## config.mk

```make
export PLATFORM = ihp-sg13g2
export DESIGN_NAME = debug_halt_ctrl
export DESIGN_NICKNAME = d
export VERILOG_FILES = /design/src/rtl/debug_halt_ctrl.sv
export SDC_FILE = /design/constraint.sdc
export NUM_CORES = 1
export LEC_CHECK = 0
export BUFFER_PORTS_ARGS = -buffer_cell sg13g2_buf_4
export CELL_PAD_IN_SITES_DETAIL_PLACEMENT = 0
export CELL_PAD_IN_SITES_GLOBAL_PLACEMENT = 1
export CORE_UTILIZATION = 48
export DETAILED_ROUTE_END_ITERATION = 6
export GPL_TIMING_DRIVEN = 0
export PLACE_DENSITY = 0.86
export REMOVE_ABC_BUFFERS = 1
export SYNTH_ARGS = -nofsm -noshare
export SYNTH_HDL_FRONTEND = slang
export SYNTH_SLANG_ARGS = --single-unit
```

## constraint.sdc

```tcl
create_clock -name i_clk -period 1.78 [get_ports i_clk]
set_input_delay 0.356 -clock i_clk [delete_from_list [all_inputs] [get_ports i_clk]]
set_output_delay 0.356 -clock i_clk [all_outputs]
set_load 0.01 [all_outputs]
```

## src/rtl/debug_halt_ctrl.sv

```systemverilog
// Run/halt controller between the debug interface and the CPU pipeline.
// Gates pipeline advance and reports halt status, cause, halt PC and retire count.
module debug_halt_ctrl #(
  parameter int unsigned PC_WIDTH  = 64,
  parameter int unsigned CNT_WIDTH = 32,
  parameter int unsigned DRAIN_MAX = 4
) (
  input  logic                 i_clk,
  input  logic                 i_reset,
  input  logic                 i_test_halt,
  input  logic                 i_resume_req,
  input  logic                 i_step_req,
  input  logic                 i_retire,
  input  logic                 i_retire_hlt,
  input  logic [PC_WIDTH-1:0]  i_retire_pc,
  output logic                 o_run_en,
  output logic                 o_halted,
  output logic [1:0]           o_halt_cause,
  output logic [PC_WIDTH-1:0]  o_halt_pc,
  output logic [CNT_WIDTH-1:0] o_retired_count
);

  localparam int unsigned DrainW = (DRAIN_MAX > 1) ? $clog2(DRAIN_MAX) : 1;

  localparam logic [1:0] CauseNone = 2'd0;
  localparam logic [1:0] CauseExt  = 2'd1;
  localparam logic [1:0] CauseHlt  = 2'd2;
  localparam logic [1:0] CauseStep = 2'd3;

  typedef enum logic [1:0] {StRun, StDrain, StHalted, StStep} state_t;

  state_t               r_state,     w_state_d;
  logic [DrainW-1:0]    r_drain_cnt, w_drain_cnt_d;
  logic [1:0]           r_pend,      w_pend_d;
  logic [1:0]           r_cause,     w_cause_d;
  logic [PC_WIDTH-1:0]  r_halt_pc,   w_halt_pc_d;
  logic [PC_WIDTH-1:0]  r_last_pc;
  logic [CNT_WIDTH-1:0] r_count;
  logic                 r_run_en;
  logic                 r_halted;

  logic                 w_hlt;
  logic                 w_drain_done;
  logic [PC_WIDTH-1:0]  w_pc_now;

  assign w_hlt        = i_retire & i_retire_hlt;
  assign w_drain_done = (r_drain_cnt == DrainW'(DRAIN_MAX - 1));
  // A retire in the final drain cycle is the last insn before the halt.
  assign w_pc_now     = i_retire ? i_retire_pc : r_last_pc;

  always_comb begin
    w_state_d     = r_state;
    w_drain_cnt_d = r_drain_cnt;
    w_pend_d      = r_pend;
    w_cause_d     = r_cause;
    w_halt_pc_d   = r_halt_pc;
    unique case (r_state)
      StRun: begin
        if (w_hlt) begin
          w_state_d   = StHalted;
          w_cause_d   = CauseHlt;
          w_halt_pc_d = i_retire_pc;
        end else if (i_test_halt) begin
          w_state_d     = StDrain;
          w_drain_cnt_d = '0;
          w_pend_d      = CauseExt;
        end
      end
      StDrain: begin
        if (w_hlt) begin
          w_state_d   = StHalted;
          w_cause_d   = CauseHlt;
          w_halt_pc_d = i_retire_pc;
        end else if (w_drain_done) begin
          w_state_d   = StHalted;
          w_cause_d   = r_pend;
          w_halt_pc_d = w_pc_now;
        end else begin
          w_drain_cnt_d = r_drain_cnt + DrainW'(1);
        end
      end
      StHalted: begin
        // The level halt request blocks resume but not a single step.
        if (i_resume_req && !i_test_halt) begin
          w_state_d = StRun;
          w_cause_d = CauseNone;
        end else if (i_step_req) begin
          w_state_d = StStep;
          w_cause_d = CauseNone;
        end
      end
      StStep: begin
        if (w_hlt) begin
          w_state_d   = StHalted;
          w_cause_d   = CauseHlt;
          w_halt_pc_d = i_retire_pc;
        end else begin
          w_state_d     = StDrain;
          w_drain_cnt_d = '0;
          w_pend_d      = CauseStep;
        end
      end
      default: w_state_d = StRun;
    endcase
  end

  always_ff @(posedge i_clk) begin
    if (i_reset) begin
      r_state     <= StRun;
      r_drain_cnt <= '0;
      r_pend      <= CauseNone;
      r_cause     <= CauseNone;
      r_halt_pc   <= '0;
      r_last_pc   <= '0;
      r_count     <= '0;
      r_run_en    <= 1'b0;
      r_halted    <= 1'b0;
    end else begin
      r_state     <= w_state_d;
      r_drain_cnt <= w_drain_cnt_d;
      r_pend      <= w_pend_d;
      r_cause     <= w_cause_d;
      r_halt_pc   <= w_halt_pc_d;
      r_run_en    <= (w_state_d == StRun) || (w_state_d == StStep);
      r_halted    <= (w_state_d == StHalted);
      if (i_retire) begin
        r_count   <= r_count + CNT_WIDTH'(1);
        r_last_pc <= i_retire_pc;
      end
    end
  end

  assign o_run_en        = r_run_en;
  assign o_halted        = r_halted;
  assign o_halt_cause    = r_cause;
  assign o_halt_pc       = r_halt_pc;
  assign o_retired_count = r_count;

endmodule

```

## ihp-sg13g2_excerpts/config.mk

```make
# From ihp-sg13g2/config.mk (excerpt)
# The design's config.mk overrides what is set with ?=.
export DONT_USE_CELLS += \
sg13g2_lgcp_1 \
sg13g2_sighold \
sg13g2_slgcp_1 \
sg13g2_dfrbp_2
export IO_PLACER_V ?= Metal2
export IO_PLACER_H ?= Metal3
export CORE_MARGIN ?= 17.5
export PLACE_DENSITY ?= 0.65
export MIN_ROUTING_LAYER    ?= Metal2
export MAX_ROUTING_LAYER    ?= Metal5
```

## ihp-sg13g2_excerpts/tech.lef

```lef
# From ihp-sg13g2/lef/sg13g2_tech.lef (excerpt)
LAYER Metal2
  TYPE ROUTING ;
  DIRECTION VERTICAL ;
  PITCH 0.48 ;
  WIDTH 0.20 ;
END Metal2
LAYER Metal3
  TYPE ROUTING ;
  DIRECTION HORIZONTAL ;
  PITCH 0.42 ;
  WIDTH 0.20 ;
END Metal3
LAYER Metal4
  TYPE ROUTING ;
  DIRECTION VERTICAL ;
  PITCH 0.48 ;
  WIDTH 0.20 ;
END Metal4
LAYER Metal5
  TYPE ROUTING ;
  DIRECTION HORIZONTAL ;
  PITCH 0.42 ;
  WIDTH 0.20 ;
END Metal5
# From ihp-sg13g2/lef/sg13g2_stdcell.lef (excerpt)
SITE CoreSite
  CLASS CORE ;
  SIZE 0.48 BY 3.78 ;
END CoreSite
```

## ihp-sg13g2_excerpts/setRC.tcl

```tcl
# From ihp-sg13g2/setRC.tcl (excerpt)
# Resistance in kohm and capacitance in pF, per um of wire. Final timing uses extracted values instead.
set_layer_rc -layer Metal2 -resistance 2.53519E-03 -capacitance 1.69121E-04
set_layer_rc -layer Metal3 -resistance 1.54329E-03 -capacitance 1.82832E-04
set_layer_rc -layer Metal4 -resistance 6.31424E-04 -capacitance 1.66454E-04
set_layer_rc -layer Metal5 -resistance 6.84051E-04 -capacitance 8.57431E-05
set_wire_rc -signal -resistance 2.07259E-03 -capacitance 1.73072E-04
set_wire_rc -clock -resistance 2.48603E-03 -capacitance 1.44812E-04
```

## ihp-sg13g2_excerpts/cells.lib

```liberty
/* An excerpt, not the whole library; the values are those that the flow read. Cells: for some kinds
   of gate, the type with the most instances after synthesis (run 1). It also covers part of the
   worst setup path after layout (run 1). Some of that path's arcs have their delay table, in full.
   The other tables are samples, cut to their first index points. Other cells, attributes and tables
   are omitted. */
/* ihp-sg13g2/lib/sg13g2_stdcell_typ_1p20V_25C.lib */
library (sg13g2_stdcell_typ_1p20V_25C) {
  delay_model : table_lookup;
  capacitive_load_unit (1,pf);
  leakage_power_unit : "1pW";
  time_unit : "1ns";
  voltage_unit : "1V";
  input_threshold_pct_fall : 50;
  input_threshold_pct_rise : 50;
  nom_temperature : 25;
  nom_voltage : 1.2;
  output_threshold_pct_fall : 50;
  output_threshold_pct_rise : 50;
  slew_lower_threshold_pct_fall : 20;
  slew_lower_threshold_pct_rise : 20;
  slew_upper_threshold_pct_fall : 80;
  slew_upper_threshold_pct_rise : 80;
  operating_conditions (sg13g2_stdcell_typ_1p20V_25C) {
    process : 1;
    temperature : 25;
    voltage : 1.2;
  }
  power_lut_template (POWER_7x7ds1) {
    variable_1 : input_transition_time;
    variable_2 : total_output_net_capacitance;
  }
  lu_table_template (TIMING_DELAY_7x7ds1) {
    variable_1 : input_net_transition;
    variable_2 : total_output_net_capacitance;
  }
  power_lut_template (passive_POWER_7x1ds1) {
    variable_1 : input_transition_time;
  }
  cell (sg13g2_a21oi_1) {
    area : 9.072;
    cell_leakage_power : 114.477;
    pin (Y) {
      direction : "output";
      function : "!((A1*A2)+B1)";
      max_capacitance : 0.3;
    }
    pin (A1) {
      direction : "input";
      capacitance : 0.00301392;
      rise_capacitance : 0.00298592;
      fall_capacitance : 0.00304192;
    }
    pin (A2) {
      direction : "input";
      capacitance : 0.00304949;
      rise_capacitance : 0.00309582;
      fall_capacitance : 0.00300316;
    }
    pin (B1) {
      direction : "input";
      capacitance : 0.00287829;
      rise_capacitance : 0.0029488;
      fall_capacitance : 0.00280779;
    }
  }
  cell (sg13g2_buf_4) {
    area : 14.5152;
    pin (X) {
      direction : "output";
      function : "A";
      max_capacitance : 1.2;
      timing () {
        related_pin : "A";
        timing_sense : positive_unate;
        timing_type : combinational;
        cell_rise (TIMING_DELAY_7x7ds1) {
          index_1 ("0.0186, 0.0966, 0.174, 0.3294, 0.6408, 1.263, 2.5074");
          index_2 ("0.001, 0.0936, 0.156, 0.2592, 0.432, 0.72, 1.2");
          values ( \
            "0.0708627, 0.146472, 0.190494, 0.262318, 0.382614, 0.582578, 0.915767", \
            "0.112562, 0.189354, 0.233147, 0.305124, 0.425221, 0.625319, 0.958699", \
            "0.142069, 0.221334, 0.264958, 0.336668, 0.456993, 0.657009, 0.989728", \
            "0.186016, 0.270647, 0.313167, 0.384914, 0.504516, 0.704125, 1.03711", \
            "0.250398, 0.343617, 0.387176, 0.458528, 0.576566, 0.774763, 1.10751", \
            "0.343592, 0.452729, 0.497676, 0.567669, 0.685707, 0.882699, 1.21466", \
            "0.476174, 0.609273, 0.659483, 0.731131, 0.84833, 1.04444, 1.3752" \
          );
        }
      }
    }
    pin (A) {
      direction : "input";
      capacitance : 0.00370215;
      rise_capacitance : 0.0038592;
      fall_capacitance : 0.00354511;
    }
  }
  cell (sg13g2_dfrbpq_1) {
    area : 48.9888;
    cell_leakage_power : 510.516;
    pin (Q) {
      direction : "output";
      function : "IQ";
      max_capacitance : 0.3;
    }
    pin (CLK) {
      direction : "input";
      capacitance : 0.00276968;
      rise_capacitance : 0.00296935;
      fall_capacitance : 0.00253673;
      internal_power () {
        rise_power (passive_POWER_7x1ds1) {
          index_1 ("0.0186, 0.0966, 0.174");
          values ( \
            "0.0110468, 0.0106605, 0.0106869" \
          );
        }
      }
    }
    pin (D) {
      direction : "input";
      capacitance : 0.00141962;
      rise_capacitance : 0.00140953;
      fall_capacitance : 0.00142972;
    }
    pin (RESET_B) {
      direction : "input";
      capacitance : 0.00508666;
      rise_capacitance : 0.00509659;
      fall_capacitance : 0.00507838;
    }
    ff (IQ,IQN) {
      clear : "RESET_B'";
      clocked_on : "CLK";
      next_state : "D";
    }
  }
  cell (sg13g2_nand2_1) {
    area : 7.2576;
    cell_leakage_power : 81.2456;
    pin (Y) {
      direction : "output";
      function : "!(A*B)";
      max_capacitance : 0.3;
    }
    pin (A) {
      direction : "input";
      capacitance : 0.00288593;
      rise_capacitance : 0.00292764;
      fall_capacitance : 0.00284422;
    }
    pin (B) {
      direction : "input";
      capacitance : 0.00297812;
      rise_capacitance : 0.00309603;
      fall_capacitance : 0.0028602;
    }
  }
  cell (sg13g2_nand3_1) {
    area : 9.072;
    pin (Y) {
      direction : "output";
      function : "!(A*B*C)";
      max_capacitance : 0.3;
      timing () {
        related_pin : "C";
        timing_sense : negative_unate;
        timing_type : combinational;
        cell_fall (TIMING_DELAY_7x7ds1) {
          index_1 ("0.0186, 0.0966, 0.174, 0.3294, 0.6408, 1.263, 2.5074");
          index_2 ("0.001, 0.0234, 0.039, 0.0648, 0.108, 0.18, 0.3");
          values ( \
            "0.0571511, 0.192513, 0.285443, 0.439264, 0.696317, 1.12471, 1.839", \
            "0.0828929, 0.223763, 0.317191, 0.471129, 0.728545, 1.15743, 1.87152", \
            "0.099889, 0.250183, 0.344842, 0.499122, 0.756678, 1.18554, 1.8998", \
            "0.123249, 0.295429, 0.395541, 0.55316, 0.811579, 1.24064, 1.95658", \
            "0.153729, 0.37037, 0.482429, 0.65214, 0.919915, 1.35218, 2.06685", \
            "0.191117, 0.4857, 0.621321, 0.817591, 1.11162, 1.56554, 2.29138", \
            "0.248953, 0.650458, 0.832689, 1.07665, 1.42319, 1.93123, 2.70611" \
          );
        }
      }
    }
    pin (A) {
      direction : "input";
      capacitance : 0.00287977;
      rise_capacitance : 0.00291574;
      fall_capacitance : 0.0028438;
    }
    pin (B) {
      direction : "input";
      capacitance : 0.00300949;
      rise_capacitance : 0.00311491;
      fall_capacitance : 0.00290407;
    }
    pin (C) {
      direction : "input";
      capacitance : 0.00297917;
      rise_capacitance : 0.00310025;
      fall_capacitance : 0.00285809;
    }
  }
  cell (sg13g2_nor2_1) {
    area : 7.2576;
    cell_leakage_power : 82.9235;
    pin (Y) {
      direction : "output";
      function : "!(A+B)";
      max_capacitance : 0.3;
      internal_power () {
        related_pin : "B";
        rise_power (POWER_7x7ds1) {
          index_1 ("0.0186, 0.0966");
          index_2 ("0.001, 0.0234");
          values ( \
            "0.00214703, 0.00254861", \
            "0.00206685, 0.00230515" \
          );
        }
      }
    }
    pin (A) {
      direction : "input";
      capacitance : 0.00304068;
      rise_capacitance : 0.00301218;
      fall_capacitance : 0.00306918;
    }
    pin (B) {
      direction : "input";
      capacitance : 0.00291906;
      rise_capacitance : 0.00299277;
      fall_capacitance : 0.00284534;
    }
  }
  cell (sg13g2_nor4_2) {
    area : 21.7728;
    pin (Y) {
      direction : "output";
      function : "!(A+B+C+D)";
      max_capacitance : 0.6;
      timing () {
        related_pin : "D";
        timing_sense : negative_unate;
        timing_type : combinational;
        cell_rise (TIMING_DELAY_7x7ds1) {
          index_1 ("0.0186, 0.0966, 0.174, 0.3294, 0.6408, 1.263, 2.5074");
          index_2 ("0.001, 0.0468, 0.078, 0.1296, 0.216, 0.36, 0.6");
          values ( \
            "0.0622659, 0.339914, 0.524625, 0.829638, 1.33947, 2.18925, 3.60652", \
            "0.0865372, 0.365531, 0.550956, 0.856861, 1.36738, 2.21835, 3.6346", \
            "0.10441, 0.392836, 0.578081, 0.88404, 1.39485, 2.24543, 3.66182", \
            "0.129409, 0.45039, 0.636735, 0.941819, 1.453, 2.30386, 3.72115", \
            "0.166101, 0.55329, 0.753328, 1.06395, 1.57442, 2.42375, 3.84058", \
            "0.220015, 0.705173, 0.942359, 1.28658, 1.81679, 2.66525, 4.07752", \
            "0.301002, 0.919793, 1.21571, 1.63282, 2.23821, 3.14494, 4.57077" \
          );
        }
      }
    }
    pin (A) {
      direction : "input";
      capacitance : 0.00575888;
      rise_capacitance : 0.00569235;
      fall_capacitance : 0.0058254;
    }
    pin (B) {
      direction : "input";
      capacitance : 0.00571716;
      rise_capacitance : 0.00569981;
      fall_capacitance : 0.0057345;
    }
    pin (C) {
      direction : "input";
      capacitance : 0.00567206;
      rise_capacitance : 0.00570015;
      fall_capacitance : 0.00564397;
    }
    pin (D) {
      direction : "input";
      capacitance : 0.00553397;
      rise_capacitance : 0.00571868;
      fall_capacitance : 0.00534926;
    }
  }
}
```

-- Use of the excerpt's cells after synthesis (run 1)
- instances and area (cell type ; number ; area of all instances (um^2)):
    dfrbpq_1 ; 170 ; 8328.1
    nor2_1 ; 167 ; 1212.0
    nand2_1 ; 81 ; 587.9
    a21oi_1 ; 76 ; 689.5
    nand3_1 ; 11 ; 99.8
    nor4_2 ; 1 ; 21.8
    buf_4 ; 1 ; 14.5
    other types (21) ; 342 ; 3830.2
    total ; 849 ; 14783.7

-- Worst setup path after layout (run 1), arc by arc
Extracted parasitics: loads include the wires, and delays are computed at the effective capacitance, not at the whole load.
- path kind: input to register
- input arrival: 0.3560 ns
- arcs (cell type ; timing arc ; transitions ; input wire delay (ns) ; input slew (ns) ; fanout ; output load (pF) ; cell delay (ns)):
    buf_4 ; A -> X ; rise -> rise ; 0.0000 ; 0.0001 ; 2 ; 0.0166 ; 0.0736
    buf_1 ; A -> X ; rise -> rise ; 0.0003 ; 0.0324 ; 4 ; 0.0319 ; 0.1446
    buf_2 ; A -> X ; rise -> rise ; 0.0010 ; 0.1358 ; 8 ; 0.0402 ; 0.1668
    buf_2 ; A -> X ; rise -> rise ; 0.0011 ; 0.0923 ; 8 ; 0.0408 ; 0.1528
    and4_1 ; A -> X ; rise -> rise ; 0.0004 ; 0.0926 ; 3 ; 0.0175 ; 0.2035
    nand4_1 ; C -> Y ; rise -> fall ; 0.0002 ; 0.0942 ; 2 ; 0.0081 ; 0.1621
    buf_2 ; A -> X ; fall -> fall ; 0.0001 ; 0.1284 ; 8 ; 0.0394 ; 0.1602
    nor4_2 ; D -> Y ; fall -> rise ; 0.0002 ; 0.0742 ; 4 ; 0.0177 ; 0.1812
    nand3_1 ; C -> Y ; rise -> fall ; 0.0002 ; 0.2043 ; 1 ; 0.0062 ; 0.1407
    mux2_1 ; S -> X ; fall -> rise ; 0.0000 ; 0.0870 ; 1 ; 0.0019 ; 0.1476
- arrival: 1.8927 ns
- data required time: 2.0342 ns
- setup slack: 0.1414 ns

==> impl_metrics.json, run 1 <==
{
  "place.gp.congestion": 0.5268,
  "syn_to_final_growth_pct": 36.70,
  "seq_area_frac_synth": 0.5633,
  "final_nets": 1336,
  "clk_pin_slew_worst_paths_ns": 0.03,
  "cap_violations": 0,
  "seqPwrFrac": 0.537,
  "synth_cells": 849,
  "die-area_sq_um": 44310,
  "cts_sinks": 170,
  "io_pins": 171,
  "design_area_sq_um": 20210,
  "p_sw_frac": 0.1691,
  "viasPerCell": 5.208,
  "track_usage": 0.09709,
  "p_int_w": 0.008480,
  "p_comb_frac": 0.076,
  "io_buffers": 170,
  "whs_endpoint": "r_last_pc[13]$_SDFF_PP0_",
  "synth_top_cell_area_share": 0.5633,
  "drive_gt1_frac": 0.1885,
  "coreArea_sq_um": 30460,
  "hold_path_depth": 3,
  "worst_hold_slack_ns": 0.1608,
  "fp.dieW_um": 210.5,
  "rr_startpoint": "r_state[1]$_SDFF_PP0_",
  "yosysTopAreaCell": "dfrbpq_1",
  "ant_nets": 0,
  "r2r_slack_ns": 0.16,
  "violations": "fanout limit",
  "cp_max_fo": 8,
  "die_h_um": 210.5,
  "start_util": 0.4853,
  "hold_violations": 0,
  "synth.avg_cell_area_sq_um": 17.41,
  "switchingPower_w": 0.001726,
  "antenna_found_initial": 0,
  "std_cell_rows": 46,
  "fin_crit_sh": 0.9205,
  "clock_skew_ns": 0.005809,
  "routedWlPerCell_um": 25.01,
  "post-route-drc-count": 0,
  "num_tap_cells": 0,
  "drv_fanout": 1,
  "clk_latency_ns": 0.37,
  "rsz0062_at_grt": "false",
  "reg2regPathDepth": 8,
  "register_area_sq_um": 8328,
  "cts_buffer_depth": 3,
  "grt_pass1_wl_um": 49440,
  "end_kind": "flip-flop",
  "drv_slew": 0,
  "yosys-top-cells-area": "dfrbpq_1 (56%), nor2_1 (8.2%), mux2_1 (8.0%), a21oi_1 (4.7%), nor3_1 (4.3%)",
  "hold_start": "i_retire_pc[13]",
  "crit_type": "in -> reg",
  "dp_hpwl_um": 24590,
  "dpl_cell_area_sq_um": 18620,
  "crit_path_start_kind": "input pin",
  "worst_r2r_endpoint": "o_halt_pc[45]$_SDFFE_PP0P_",
  "worst_pin_slew_ns": 0.2505,
  "cts_root_buf": "buf_8",
  "syn_area_sq_um": 14780,
  "vdd_drop_max_mv": 6.801,
  "grt_max_degree": 17,
  "min_path_type": "in -> reg",
  "synth_cell_types": 28,
  "drt_iter0_markers": 217,
  "drtPass1Iterations": 4,
  "grt_pass1_vias": 7052,
  "status": "complete, but fails checks",
  "cts_tree": "built",
  "clkPwrFrac": 0.388,
  "cts_made_buffers": 49,
  "yosysWarnings": 1,
  "htreeDepth": 5,
  "leakagePower_nw": 773.1,
  "insertedDiodeCount": 0,
  "globalRouteOverflowTotal": 0,
  "slew_headroom": 0.9001,
  "multi_input_area_sq_um": 5899,
  "worst_ep_required_time_ns": 2.03,
  "fmax_ghz": 0.6103,
  "synth-seq-cells": 170,
  "powerDensity_nw_per_um2": 505.1,
  "num_vias": 6630,
  "filler_cell_count": 1540,
  "cp_data_arrival_time_ns": 1.89,
  "period_needed_ns": 1.639,
  "routed_wirelength_um": 31830,
  "setup_viol": 0
}
[sequential cells by signal, summed over array words and instances, names as in the netlist]
name             flops
o_halt_cause         2
o_halt_pc           64
o_halted             1
o_retired_count     32
o_run_en             1
r_drain_cnt          2
r_last_pc           64
r_pend               2
r_state              2
[repair_timing]
action	4_1_cts	5_1_grt
pin swaps	1	1
setup endpoints to repair	62	27
setup buffers	1	0
hold buffers	0	0
gates resized for setup	14	6
[synthesized netlist by cell type]
library cell / number
xnor2_1: 15
nand4_1: 8
buf_8: 1
nand3_1: 11
and4_1: 3
or2_1: 2
nand2_1: 81
nor4_1: 7
inv_1: 7
and2_1: 6
nor2_1: 167
a21o_1: 3
mux2_1: 65
o21ai_1: 3
nor4_2: 1
nand3b_1: 1
nor2b_1: 4
nand2b_1: 69
a21oi_1: 76
nor3_2: 1
xor2_1: 14
tiehi: 1
buf_2: 19
dfrbpq_1: 170
buf_4: 1
nor3_1: 70
or3_1: 1
buf_1: 42
[critical path, stage by stage]
cell and delay [ns]:
buf_4 0.07, buf_1 0.14, buf_2 0.17, buf_2 0.15
and4_1 0.20, nand4_1 0.16, buf_2 0.16, nor4_2 0.18
nand3_1 0.14, mux2_1 0.15
[per-layer routing]
metal / wire length (um) / vias up / track usage
Metal1: - / 3620 / -
Metal2: 16900 / 2952 / 0.2359
Metal3: 14580 / 58 / 0.1602
Metal4: 357 / 0 / 0
Metal5: 0 / - / 0
[how the worst max path moves through the flow]
stage | start | slack (ns) | depth (start not counted) | endpoint
finish | i_retire | 0.14 | 10 | o_retired_count[31]$_SDFFE_PP0P_
global route | r_state[1]$_SDFF_PP0_ | 0.02 | 8 | o_halt_pc[11]$_SDFFE_PP0P_
CTS | i_retire | 0.03 | 10 | o_retired_count[31]$_SDFFE_PP0P_
detailed placement | i_retire | -0.77 | 11 | o_halt_pc[6]$_SDFFE_PP0P_
global placement | i_retire | -3.15 | 5 | o_halt_pc[50]$_SDFFE_PP0P_
floorplan | i_retire | -1.15 | 4 | o_halt_pc[0]$_SDFFE_PP0P_
[kinds of logic (layout without fill, tap and decap cells)]
logic type / after synthesis / after routing / share of synthesized area
AOI/OAI and AO/OA: 82 / 82 / 0.05106
xor gates and xnor gates: 29 / 29 / 0.02847
buffers and inverters: 70 / 325 / 0.03743
DFF: 170 / 170 / 0.5633
muxes: 65 / 65 / 0.07977
other: 1 / 170 / 0.0004909
and+or+nand+nor: 432 / 432 / 0.2394
[power by group through the flow]
stage | combinational [W] | sequential (W) | clock (W)
floorplan | 0.000366 | 0.00552 | 0
global placement | 0.000786 | 0.00552 | 0
detailed placement | 0.000764 | 0.00552 | 0
CTS | 0.000771 | 0.00548 | 0.00400
global route | 0.000854 | 0.00549 | 0.00417
finish | 0.000771 | 0.00548 | 0.00396
[layout make-up]
type | count | area share
Sequential cell | 170 | 0.4121
Multi-Input combinational cell | 608 | 0.2919
Inverter | 7 | 0.001885
Clock inverter | 10 | 0.002693
Clock buffer | 49 | 0.07443
Timing Repair Buffer | 259 | 0.1560
Tie cell | 170 | 0.06105
[per-stage QoR]
step / setup WS (ns) / std cells / TNS, ns / util / power (W)
2_1_floorplan: -1.150 / 955 / -73.61 / - / 0.005890
3_3_place_gp: -3.147 / 1125 / -210.63 / 0.5896 / 0.006302
3_5_place_dp: -0.7667 / 1215 / -42.37 / 0.6111 / 0.006286
4_1_cts: 0.03154 / 1274 / 0 / 0.6631 / 0.01025
5_1_grt: 0.01904 / 1273 / 0 / 0.6634 / 0.01052
6_report: 0.1414 / 1273 / 0 / 0.6634 / 0.01021
[cell usage in the layout (no fill, tap or decap), types with 4 or more instances in the layout]
cell / n
nand2_1: 81
nor4_1: 7
dfrbpq_1: 170
tiehi: 170
buf_8: 33
nor2_1: 166
nand3_1: 11
nand2b_1: 69
mux2_1: 65
buf_1: 71
inv_1: 17
buf_16: 16
and2_1: 6
a21oi_1: 76
xnor2_1: 15
buf_2: 17
xor2_1: 14
nand4_1: 8
nor2b_1: 4
nor3_1: 70
buf_4: 171
Note: power is estimated with default switching activity, not from simulation.
==> run 2, diff against run 1 <==
- CORE_UTILIZATION: 48 -> 44
- PLACE_DENSITY: 0.86 -> 0.79
- RECOVER_POWER: unset -> 50
- clock period: 1.78 -> 1.8 ns (I/O delays scaled with it)
==> run 2 against run 1 <==
Worst setup slack got worse by 0.024 ns. Non-clock buffer count increased by 4. Count of clock-buffer cells in the layout is the same. Register-to-register slack improved by 0.03 ns. Final cell count grew 0.31%. Largest power group unchanged. Sequential share of layout area rose by 0.43 points. Worst hold slack better by 0.0092 ns. The flow still finishes with violations (fanout limit). Global-route usage shrank 0.89 points. Critical path depth rose by 3. Clock power shrank 2%. Combinational power is 7.1% lower.
==> impl_metrics.json, run 2 (synthesized netlist as in run 1, its figures left out) <==
{
  "clk_latency_ns": 0.37,
  "vdd_drop_max_mv": 6.989,
  "end_kind": "flip-flop",
  "status": "complete, but fails checks",
  "drive_gt1_frac": 0.1386,
  "num_tap_cells": 0,
  "fin_total_pwr_w": 0.01002,
  "drv_fanout": 1,
  "dp.cells": 1213,
  "whs_endpoint": "r_last_pc[61]$_SDFF_PP0_",
  "cp_data_arrival_time_ns": 1.92,
  "r2r_slack_ns": 0.19,
  "routed_wirelength_um": 31340,
  "num_vias": 6627,
  "htreeDepth": 5,
  "std_cell_rows": 48,
  "powerDensity_nw_per_um2": 501.0,
  "grt_pass1_vias": 7045,
  "crit_path_start_kind": "input pin",
  "worst_hold_slack_ns": 0.1700,
  "io_buffers": 170,
  "antenna_found_initial": 0,
  "cts_tree": "built",
  "violations": "fanout limit",
  "routedWlPerCell_um": 24.54,
  "use_metal4": 0,
  "grt_pass1_wl_um": 48740,
  "track_usage": 0.08823,
  "globalRouteOverflowTotal": 0,
  "layout_common_cells": "dfrbpq_1 (170), tiehi (170), nor2_1 (167)",
  "fmax_ghz": 0.5944,
  "setup_viol": 0,
  "hold_path_depth": 3,
  "rr_startpoint": "r_state[1]$_SDFF_PP0_",
  "dp_hpwl_um": 24180,
  "syn_to_final_growth_pct": 35.27,
  "clock_skew_ns": 0.004768,
  "period_needed_ns": 1.682,
  "cts_hold_buffers": 0,
  "grt.busiest_layer": "Metal2",
  "hold_violations": 0,
  "wl_metal2_um": 16540,
  "wl_metal4_um": 340,
  "slew_headroom": 0.8935,
  "grt_max_degree": 17,
  "finalNonFillerCells": 1277,
  "fin_setup_tns_ns": 0,
  "leakagePower_nw": 939.7,
  "drv_slew": 0,
  "rsz0062_at_grt": "false",
  "cts_buffer_depth": 3,
  "post-route-drc-count": 0,
  "die-area_sq_um": 47650,
  "final_nets": 1340,
  "final_util": 0.6027,
  "cap_violations": 0,
  "io_pins": 171,
  "die_h_um": 218.3,
  "crit_type": "in -> reg",
  "worst_pin_slew_ns": 0.2670,
  "cts_root_buf": "buf_8",
  "fin_crit_sh": 0.9346,
  "reg2regPathDepth": 8,
  "cp_max_fo": 8,
  "gr-usage-metal3": 0.1469,
  "place.gp.congestion": 0.5201,
  "worst_r2r_endpoint": "o_halt_pc[33]$_SDFFE_PP0P_",
  "min_path_type": "in -> reg",
  "drt_iter0_markers": 216,
  "start_util": 0.4455,
  "worst_ep_required_time_ns": 2.04,
  "metal3_wirelength_um": 14460,
  "viasPerCell": 5.190,
  "hold_start": "i_retire_pc[61]",
  "fp.dieW_um": 218.3,
  "clk_pin_slew_worst_paths_ns": 0.03,
  "use_metal2": 0.2126,
  "cts_made_buffers": 49,
  "coreArea_sq_um": 33180,
  "cts_sinks": 170,
  "drtPass1Iterations": 4,
  "ant_nets": 0,
  "insertedDiodeCount": 0
}
-- run 2: cell types whose count changed in the layout (fill, tap and decap cells not counted) --
cell / before / now
buf_1: 71 / 103
buf_2: 17 / 23
buf_4: 171 / 103
dlygate4sd2_1: 0 / 34
nor2_1: 166 / 167
nor2_2: 1 / 0
-- run 2: critical path: stages --
cell     delay, ns
buf_4         0.07
buf_4         0.10
buf_2         0.11
buf_1         0.13
buf_4         0.15
and4_1        0.18
nand4_1       0.12
buf_2         0.11
buf_2         0.12
nor4_2        0.19
buf_1         0.11
nand3_1       0.08
a21oi_1       0.08
-- run 2: power by group --
group	switching, W	internal (W)
Combinational	0.000367	0.000348
Clock	0.00124	0.00265
Sequential	0.0000667	0.00535
Total	0.00167	0.00835
-- run 2: how the worst max path moves through the flow --
| stage | startpoint | endpoint | slack, ns | cells after the start |
|---|---|---|---|---|
| final | i_retire | o_retired_count[30]$_SDFFE_PP0P_ | 0.12 | 13 |
| after global routing | i_retire | o_retired_count[30]$_SDFFE_PP0P_ | 0.003 | 13 |
| after CTS | i_retire | o_retired_count[31]$_SDFFE_PP0P_ | 0.09 | 12 |
| after detailed placement | i_retire | o_retired_count[31]$_SDFFE_PP0P_ | -0.69 | 11 |
| after global placement | i_retire | o_halt_pc[6]$_SDFFE_PP0P_ | -3.17 | 5 |
| after floorplan | i_retire | o_halt_pc[0]$_SDFFE_PP0P_ | -1.13 | 4 |
-- run 2: stage by stage --
stage / instance area, sq um / setup slack (ns)
after floorplan: 15500 / -1.134
after global placement: 17960 / -3.173
after detailed placement: 18600 / -0.6915
after CTS: 20230 / 0.09138
after global routing: 20000 / 0.002825
final: 20000 / 0.1177
-- run 2: routing by layer --
metal / part of all wire / up-vias
Metal1: - / 3621
Metal4: 0.011 / 0
Metal3: 0.46 / 36
Metal5: 0 / -
Metal2: 0.53 / 2970
-- run 2: layout make-up --
class                           count  area (sq um)
Fill cell                        1772         13180
Sequential cell                   170          8328
Multi-Input combinational cell    608          5895
Timing Repair Buffer              263          2945
Clock buffer                       49          1504
Tie cell                          170          1234
Clock inverter                     10         54.43
Inverter                            7         38.10
-- run 2: repair_timing --
item,CTS,global route
setup buffers,3,2
pin swaps,2,1
gates resized for setup,21,4
setup endpoints to repair,58,4
